`src/rtl/loop_trace_monitor.sv`:
```
// Passive trace checker for the selector-gated i/j loop counter (i+=2, j-=1 while sel && j>=i).
// Optional stall counter is built only when LOOP_MON_STALL_EN is defined.
module loop_trace_monitor #(
  parameter int W      = 15,
  parameter int I_INIT = 1,
  parameter int J_INIT = 1000,
  parameter int I_TERM = 669,
  parameter int J_TERM = 666
) (
  input  logic         clk,
  input  logic         rst,
  input  logic         dut_rst,
  input  logic         dut_sel,
  input  logic [W-1:0] dut_i,
  input  logic [W-1:0] dut_j,
  output logic         armed,
  output logic         done,
  output logic         term_ok,
  output logic         err,
  output logic [2:0]   err_code,
  output logic [W-1:0] step_cnt,
  output logic [W-1:0] stall_cnt
);

  typedef enum logic [2:0] {
    S_WAIT_RST = 3'd0,
    S_ARM      = 3'd1,
    S_TRACK    = 3'd2,
    S_DONE     = 3'd3,
    S_FAIL     = 3'd4
  } state_t;

  localparam logic [2:0]   C_NONE   = 3'd0;
  localparam logic [2:0]   C_STEP   = 3'd1;
  localparam logic [2:0]   C_PROP   = 3'd2;
  localparam logic [2:0]   C_RST    = 3'd4;
  localparam logic [W-1:0] L_I_INIT = W'(I_INIT);
  localparam logic [W-1:0] L_J_INIT = W'(J_INIT);
  localparam logic [W-1:0] L_I_TERM = W'(I_TERM);
  localparam logic [W-1:0] L_J_TERM = W'(J_TERM);

  function automatic logic [W-1:0] f_sat_inc(input logic [W-1:0] v);
    if (v == {W{1'b1}}) begin
      return v;
    end else begin
      return v + W'(1);
    end
  endfunction

  state_t         r_state;
  state_t         w_state_nxt;
  logic [W-1:0]   r_prev_i, r_prev_j;
  logic           r_prev_sel;
  logic           r_armed, r_done, r_term_ok, r_err;
  logic [2:0]     r_err_code;
  logic [W-1:0]   r_step_cnt;

  logic           w_adv;
  logic [W-1:0]   w_exp_i, w_exp_j;
  logic           w_init_bad, w_step_bad, w_prop_bad;
  logic [2:0]     w_fault_code;
  logic           w_fault;
  logic           w_armed_nxt, w_done_nxt, w_term_nxt, w_err_nxt;
  logic [2:0]     w_code_nxt;
  logic [W-1:0]   w_step_nxt, w_prev_i_nxt, w_prev_j_nxt;
  logic           w_prev_sel_nxt;

  assign w_exp_i    = w_adv ? (r_prev_i + W'(2)) : r_prev_i;
  assign w_exp_j    = w_adv ? (r_prev_j - W'(1)) : r_prev_j;
  assign w_init_bad = (dut_i != L_I_INIT) || (dut_j != L_J_INIT);
  assign w_step_bad = (dut_i != w_exp_i) || (dut_j != w_exp_j);
  assign w_prop_bad = (dut_i > dut_j) && (dut_j != L_J_TERM);
  assign w_fault    = (w_fault_code != C_NONE);

  // Classify the current sample; a step mismatch outranks a property breach.
  always_comb begin
    w_adv        = 1'b0;
    w_fault_code = C_NONE;
    if (r_state == S_TRACK) begin
      w_adv = r_prev_sel && (r_prev_j >= r_prev_i);
    end else begin
      w_adv = 1'b0;
    end
    case (r_state)
      S_ARM: begin
        if (w_init_bad) w_fault_code = C_RST;
        else            w_fault_code = C_NONE;
      end
      S_TRACK, S_DONE: begin
        if (w_step_bad)      w_fault_code = C_STEP;
        else if (w_prop_bad) w_fault_code = C_PROP;
        else                 w_fault_code = C_NONE;
      end
      default: w_fault_code = C_NONE;
    endcase
  end

  // State register.
  always_ff @(posedge clk) begin
    if (rst) r_state <= S_WAIT_RST;
    else     r_state <= w_state_nxt;
  end

  // Next-state logic; FAIL is left only through rst.
  always_comb begin
    w_state_nxt = r_state;
    case (r_state)
      S_WAIT_RST: begin
        if (dut_rst) w_state_nxt = S_ARM;
        else         w_state_nxt = S_WAIT_RST;
      end
      S_ARM: begin
        if (w_fault)      w_state_nxt = S_FAIL;
        else if (dut_rst) w_state_nxt = S_ARM;
        else              w_state_nxt = S_TRACK;
      end
      S_TRACK: begin
        if (w_fault)            w_state_nxt = S_FAIL;
        else if (dut_rst)       w_state_nxt = S_ARM;
        else if (dut_j < dut_i) w_state_nxt = S_DONE;
        else                    w_state_nxt = S_TRACK;
      end
      S_DONE: begin
        if (w_fault)      w_state_nxt = S_FAIL;
        else if (dut_rst) w_state_nxt = S_ARM;
        else              w_state_nxt = S_DONE;
      end
      S_FAIL:  w_state_nxt = S_FAIL;
      default: w_state_nxt = S_WAIT_RST;
    endcase
  end

  // Output and history decisions, registered below.
  always_comb begin
    w_armed_nxt    = (w_state_nxt == S_ARM) || (w_state_nxt == S_TRACK) || (w_state_nxt == S_DONE);
    w_done_nxt     = (w_state_nxt == S_DONE);
    w_err_nxt      = r_err;
    w_code_nxt     = r_err_code;
    w_step_nxt     = r_step_cnt;
    w_prev_i_nxt   = r_prev_i;
    w_prev_j_nxt   = r_prev_j;
    w_prev_sel_nxt = r_prev_sel;
    if (w_state_nxt != S_DONE) begin
      w_term_nxt = 1'b0;
    end else if (r_state == S_TRACK) begin
      w_term_nxt = (dut_i == L_I_TERM) && (dut_j == L_J_TERM);
    end else begin
      w_term_nxt = r_term_ok;
    end
    if (w_fault) begin
      w_err_nxt  = 1'b1;
      w_code_nxt = w_fault_code;
    end else if (r_state == S_ARM) begin
      w_step_nxt     = '0;
      w_prev_i_nxt   = dut_i;
      w_prev_j_nxt   = dut_j;
      w_prev_sel_nxt = dut_sel;
    end else if (r_state == S_TRACK) begin
      if (w_adv) w_step_nxt = f_sat_inc(r_step_cnt);
      else       w_step_nxt = r_step_cnt;
      w_prev_i_nxt   = dut_i;
      w_prev_j_nxt   = dut_j;
      w_prev_sel_nxt = dut_sel;
    end else begin
      w_step_nxt = r_step_cnt;
    end
  end

  // Registered outputs and sample history.
  always_ff @(posedge clk) begin
    if (rst) begin
      r_armed    <= 1'b0;
      r_done     <= 1'b0;
      r_term_ok  <= 1'b0;
      r_err      <= 1'b0;
      r_err_code <= 3'd0;
      r_step_cnt <= '0;
      r_prev_i   <= '0;
      r_prev_j   <= '0;
      r_prev_sel <= 1'b0;
    end else begin
      r_armed    <= w_armed_nxt;
      r_done     <= w_done_nxt;
      r_term_ok  <= w_term_nxt;
      r_err      <= w_err_nxt;
      r_err_code <= w_code_nxt;
      r_step_cnt <= w_step_nxt;
      r_prev_i   <= w_prev_i_nxt;
      r_prev_j   <= w_prev_j_nxt;
      r_prev_sel <= w_prev_sel_nxt;
    end
  end

`ifdef LOOP_MON_STALL_EN
  logic [W-1:0] r_stall_cnt;
  logic [W-1:0] w_stall_nxt;

  // Count legal held cycles while tracking.
  always_comb begin
    w_stall_nxt = r_stall_cnt;
    if (w_fault) begin
      w_stall_nxt = r_stall_cnt;
    end else if (r_state == S_ARM) begin
      w_stall_nxt = '0;
    end else if ((r_state == S_TRACK) && !w_adv) begin
      w_stall_nxt = f_sat_inc(r_stall_cnt);
    end else begin
      w_stall_nxt = r_stall_cnt;
    end
  end

  // Stall counter register.
  always_ff @(posedge clk) begin
    if (rst) r_stall_cnt <= '0;
    else     r_stall_cnt <= w_stall_nxt;
  end

  assign stall_cnt = r_stall_cnt;
`else
  assign stall_cnt = '0;
`endif

  assign armed    = r_armed;
  assign done     = r_done;
  assign term_ok  = r_term_ok;
  assign err      = r_err;
  assign err_code = r_err_code;
  assign step_cnt = r_step_cnt;

endmodule

```
`config.mk`:
```
export PLATFORM = ihp-sg13g2
export DESIGN_NAME = loop_trace_monitor
export DESIGN_NICKNAME = d
export VERILOG_FILES = /design/src/rtl/loop_trace_monitor.sv
export SDC_FILE = /design/constraint.sdc
export NUM_CORES = 1
export LEC_CHECK = 0
export BUFFER_PORTS_ARGS = -buffer_cell sg13g2_buf_2
export CAP_MARGIN = 15
export CORE_MARGIN = 25
export CORE_UTILIZATION = 55
export CTS_BUF_LIST = sg13g2_buf_8
export DETAILED_ROUTE_END_ITERATION = 10
export HOLD_SLACK_MARGIN = 0.12
export PLACE_DENSITY = 0.76
export SLEW_MARGIN = 20
export SYNTH_ARGS = -nofsm -noshare
export SYNTH_HDL_FRONTEND = slang
export SYNTH_SLANG_ARGS = --single-unit
```
`constraint.sdc`:
```
create_clock -name clk -period 3.1 [get_ports clk]
set_input_delay 0.155 -clock clk [delete_from_list [all_inputs] [get_ports clk]]
set_output_delay 0.155 -clock clk [all_outputs]
set_load 0.02 [all_outputs]
```
# == Word-level counts from Yosys, hierarchy flattened ==
# Index checks and enable logic that the tools add are counted.
# word_totals
register_bits,56
input_bits,34
out_inout_bits,37
word_cells,75
# classes
addsub,3
order_cmp,3
n_eq_ne,17
mux,26
bitwise,1
reduce_logical,15
# op_table
operator,n
15-bit two-way mux,10
15-bit by 10-bit == test with 1-bit output (second input constant),2
15-bit by 10-bit inequality test with 1-bit output (second input constant),2
15-bit inequality test,2
15-bit by 1-bit adder with 15-bit output (second input constant),1
15-bit by 2-bit adder with 15-bit output (second input constant),1
15-bit == test (second input constant),1
15-bit greater-or-equal comparator,1
15-bit > comparator,1
15-bit less-than comparator,1
15-bit by 1-bit inequality test with 1-bit output (second input constant),1
3-bit case mux with 5 select lines,1
15-bit by 1-bit subtractor with 15-bit output (second input constant),1
3-bit by 2-bit == test with 1-bit output (second input constant),4
3-bit two-way mux,4
2-bit two-way mux,5
3-bit by 1-bit == test with 1-bit output (second input constant),2
3-bit case mux with 2 select lines,1
1-bit two-way mux,5
1-bit logical OR,4
4-bit AND reduction,1
2-bit nonzero test,2
2-bit OR reduction,2
3-bit == test (second input constant),1
other kinds (7),9

# == Logic depth before layout (Yosys ltp) ==
# depth
depth_word,14
depth_mapped,19
ltp_nobuf,12

# == Worst setup path before layout ==
# OpenSTA, ideal clock, no wires.
# synth_timing
path_type,register -> register
from,register r_state[1]
to,register r_step_cnt[14] (netlist: step_cnt[14])
setup_time_ns,0.138
arrival_ns,2.169
t_required_ns,2.962
path_slack_ns,0.793
stages_incl_launch_ff,19
n_path_buf,6
synth_period_minus_slack_ns,2.307
cell_sequence,dfrbpq_1 buf_8 nor2b_2 and2_1 buf_8 and4_2 and2_2 buf_8 a221oi_1 buf_4 nor3_1 xnor2_1 nor4_2 nand4_1 o21ai_1 buf_4 buf_16 nand3_1 a221oi_1
# synth_via
elab_chain_len,10
elab_cells_between_ends,19
cone_classes,eq/ne (6); mux (6); bitwise (1); reduce/logical (6)
# synth_rtl
item,line_no,text
from (decl),50,state_t r_state;
from (signal assigned),101,else r_state <= w_state_nxt;
3-bit by 2-bit == test with 1-bit output,"79, 84, 158",
1-bit two-way mux,79,if (r_state == S_TRACK) begin
"15-bit two-way mux, on equally long branches","68, 69",
15-bit inequality test,71,assign w_step_bad = (dut_i != w_exp_i) || (dut_j != w_exp_j);
1-bit logical OR,71,
2-bit two-way mux,90,if (w_step_bad) w_fault_code = C_STEP;
3-bit case mux with 2 select lines,84,case (r_state)
3-bit nonzero test,73,assign w_fault = (w_fault_code != C_NONE);
1-bit NOT (no source line),--,
4-bit AND reduction (no source line),--,
to (signal assigned),187,r_step_cnt <= w_step_nxt;
to (decl),56,logic [W-1:0] r_step_cnt;
# Several ways; a longest one is shown, not always the timed one.
# A chain may end at the register's enable or synchronous reset.

# == Worst setup path after layout ==
# layout_timing
from,register r_prev_j[1]
to,register r_prev_j[13]
# layout_via
elab_chain_len,11
elab_cells_between_ends,14
cone_classes,add/sub (1); order compare (1); eq/ne (2); mux (5); bitwise (1); reduce/logical (4)
# layout_rtl
item,line_no,text
from (decl),52,"logic [W-1:0] r_prev_i, r_prev_j;"
from (signal assigned),189,r_prev_j <= w_prev_j_nxt;
15-bit greater-or-equal comparator,80,w_adv = r_prev_sel && (r_prev_j >= r_prev_i);
1-bit logical AND,80,
1-bit two-way mux,79,
"15-bit two-way mux, on equally long branches","68, 69",
15-bit inequality test,71,
1-bit logical OR *,71,
2-bit two-way mux *,90,
3-bit case mux with 2 select lines *,84,
3-bit nonzero test *,73,
1-bit NOT (no source line) *,--,
2-bit AND reduction (no source line) *,--,
# Mark *: on every way between the ends. The rest lies on a longest branch, timed or not.

==> results by group <==
Critical path
  – R2R cell count: 16
  – FF-to-FF End: r_prev_j[13]
  – Delay-heaviest family, CP: simple AND/OR/NAND/NOR gates
  – Cell repeated most along the worst path: buf_2
  – CP Depth: 16
  – Largest stage delay, worst path: between 0.2 and 0.3 ns
  – FF-to-FF Start: r_prev_j[1]
  – Launch point of the worst path: r_prev_j[1]
  – Buffers & Inverters on Critical Path: 4
  – CP Max Fanout: 8
  – CP max-delay cell: or4_1
  – CP Capture Point: r_prev_j[13]
  – Reg2reg setup slack: 0.22 ns
  – CP arrival: 2.94 ns
  – Crit-path cells: or4_1, or2_1, nor3_2, and4_1, a221oi_1, buf_2, buf_2, or3_1, and3_2, nor4_2, nand4_1, o21ai_1, buf_2, buf_1, nand2_1, a21oi_1
  – Setup Crit Path Kind: flip-flop to flip-flop
  – Worst setup EP type: flip-flop
  – Setup crit start kind: flip-flop
  – Critical Path RT: between 3 and 4 ns

Global routing
  – Total congestion overflow: 0
  – Vias in the first global route: 5435
  – Antenna violations before repair: 0
  – Total GRT Usage: 0.0916
  – Pin count of the biggest net entering global routing: 9
  – First-pass GRT wire length: 36100 um

Route
  – Wirelength per Cell: 26.7 um
  – DRT Metal2 WL: 11800 um
  – Initial DRT Pass Iterations: 5
  – Wirelength, routed: 23100 um
  – Metal3 WL: around 9500 um
  – WL Metal4: 1810 um
  – Total number of vias: 5677
  – 1st-iter DRT viols: 379
  – Antenna viol nets, final: 0
  – DR vias/cell: between 6 and 7
  – Post-route DRC violation count: 0

Timing
  – Relative slew slack: 0.864
  – RSZ-0062 raised after global routing: no
  – Final Hold Vio Count: 0
  – Final setup fails: 0
  – Final period util: 0.930
  – Maximum clock rate: between 300 and 400 MHz
  – Final-report max-slew violation count: 0
  – Setup TNS: 0 ns
  – Final clock skew: 0.00998 ns
  – Minimum clock period: 2.88 ns
  – Max-fanout violation count: 0
  – Worst-margin pin slew: around 0.34 ns

Synth
  – Ys Warns: 1
  – Leading register cell type out of synthesis: dfrbpq_1
  – Avg Synthesized Cell Area: 12.8 sq um
  – Post-synthesis instance total: 764
  – Synth cell types: 41
  – Post-synthesis sequential area ratio: 0.280
  – Share of the synthesized area in the top cell type: 0.280
  – Synthesized cell area: 9810 sq um
  – Flops & latches, synth: 56
  – Synth top area cells: dfrbpq_1 28%, nand2_1 7.6%, a21oi_1 5.8%, o21ai_1 4.0%, buf_1 3.6%
  – Post-synth top area cell: dfrbpq_1

Power
  – Lkg Pwr: between 400 and 500 nW
  – Reg power frac: 0.558
  – P per Cell Area: 183 nW/um^2
  – Comb pwr share: 0.231
  – Net Sw Frac: 0.261
  – Peak supply drop: 3.86 mV
  – Final total power: 1.91 mW
  – NetSw: 498 uW
  – Clock group share of total power: 0.210
  – Power Internal: 1.41 mW

Placed design
  – DP Area: 10100 sq um
  – PortBufs: 55
  – Final Wtd Congestion: roughly 0.52
  – Post-DP HPWL: ~19000 um

Layout
  – # fillers: 975
  – Share of post-route cells with drive strength above 1: 0.109
  – Antenna diodes: 0
  – Most frequent cells in the layout: 103 x nand2_1, 63 x a21oi_1, 62 x buf_2, 56 x dfrbpq_1, 56 x tiehi
  – Final #Nets: 900
  – Area growth, synth to finish: 6.05%
  – Design area: 10400 sq um
  – Commonest non-fill, non-tap cell in the layout: nand2_1

Clock tree
  – Worst-skew pair later-pin latency: 0.18 ns
  – H-tree Lvls: 3
  – Clk sinks: 56
  – CTS root buf: buf_8
  – Num CTS Buffers: 9
  – CTS tree: built
  – CTS max path bufs: 2
  – Clock-pin slew on the worst setup and hold paths: 0.04 ns

Status
  – Status: completed

Worst hold path
  – Worst hold path type: input pin to flip-flop
  – Hold Startpoint: rst

Floorplanning
  – Chip height: about 180 um
  – Die W: ~180 um
  – Initial Utilization: 0.574
  – Die area: 33700 sq um
  – Number of core rows: 34
  – Core Region: between 15000 and 20000 sq um
  – I/O pin count: 71
  – # Taps: 0

Flow run
  – Max-cap violations: 0
-- worst min-delay path by stage --
stage	end	slack (ns)	cells past startpoint
global route	r_prev_i[9]	0.14	3
CTS	r_prev_i[9]	0.14	3
finish	step_cnt[12]	0.15	2
global placement	err	0.28	2
floorplan	r_state[0]	0.25	2
detailed placement	err	0.29	2
-- through the flow --
| stage | util | setup WS, ns | hold WS (ns) | instances |
|---|---|---|---|---|
| finish | 0.609 | 0.217 | 0.153 | 864 |
| global route | 0.609 | 0.0196 | 0.144 | 864 |
| CTS | 0.605 | 0.113 | 0.144 | 860 |
| detailed placement | 0.593 | 0.148 | 0.290 | 851 |
| global placement | 0.593 | 0.152 | 0.284 | 851 |
| floorplan | - | 0.793 | 0.252 | 833 |
-- power groups by stage --
stage | clock network [mW] | logic (mW) | registers, mW
CTS | 0.410 | 0.423 | 1.06
global route | 0.436 | 0.486 | 1.07
floorplan | 0 | 0.373 | 1.06
global placement | 0 | 0.411 | 1.07
detailed placement | 0 | 0.420 | 1.08
finish | 0.401 | 0.441 | 1.07
-- final cells by class --
class / instances / area [sq um] / area share
Clock buffer: 9 / 212 / 0.0204
Inverter: 38 / 207 / 0.0199
Multi-Input combinational cell: 584 / 5840 / 0.562
Sequential cell: 56 / 2740 / 0.264
Tie cell: 71 / 515 / 0.0495
Timing Repair Buffer: 106 / 882 / 0.0848
-- sequential cells by signal, summed over array words and instances, names as in the netlist --
name,flops
armed,1
r_prev_j,15
r_prev_i,15
err_code,3
term_ok,1
step_cnt,15
done,1
r_prev_sel,1
r_state,3
err,1
-- timing repair --
action,4_1_cts,5_1_grt
hold buffers,0,0
setup endpoints to repair,0,46
gates resized for setup,0,6
hold endpoints to repair,0,0
setup buffers,0,4
-- routing by layer --
layer / vias up / track usage / part of all wire
Metal5: - / 0 / 0.00065
Metal4: 2 / 0.00385 / 0.078
Metal3: 307 / 0.134 / 0.41
Metal2: 2588 / 0.241 / 0.51
Metal1: 2780 / - / -
-- cells in the mapped netlist, types with 9 or more instances --
cell,count
nor4_1,24
xor2_1,18
a21oi_1,63
nand3_1,19
xnor2_1,15
or2_1,10
and2_1,24
nor2b_1,36
nor3_1,31
buf_1,48
nand2_1,103
a22oi_1,12
o21ai_1,43
dfrbpq_1,56
a221oi_1,19
inv_1,38
nand4_1,24
buf_8,12
and3_1,11
buf_2,9
nand2b_1,31
buf_4,12
nor2_1,41
-- kinds of logic (layout without fill, tap and decap cells) --
| kind of cell | after synthesis | after routing | synth area share |
|---|---|---|---|
| compound gates | 143 | 143 | 0.147 |
| xor+xnor | 33 | 33 | 0.0488 |
| buf+inv | 122 | 153 | 0.125 |
| flops | 56 | 56 | 0.280 |
| mux | 8 | 8 | 0.0148 |
| other cells | 2 | 71 | 0.00148 |
| simple gates | 400 | 400 | 0.383 |
Power figures use the tool's default switching activity.
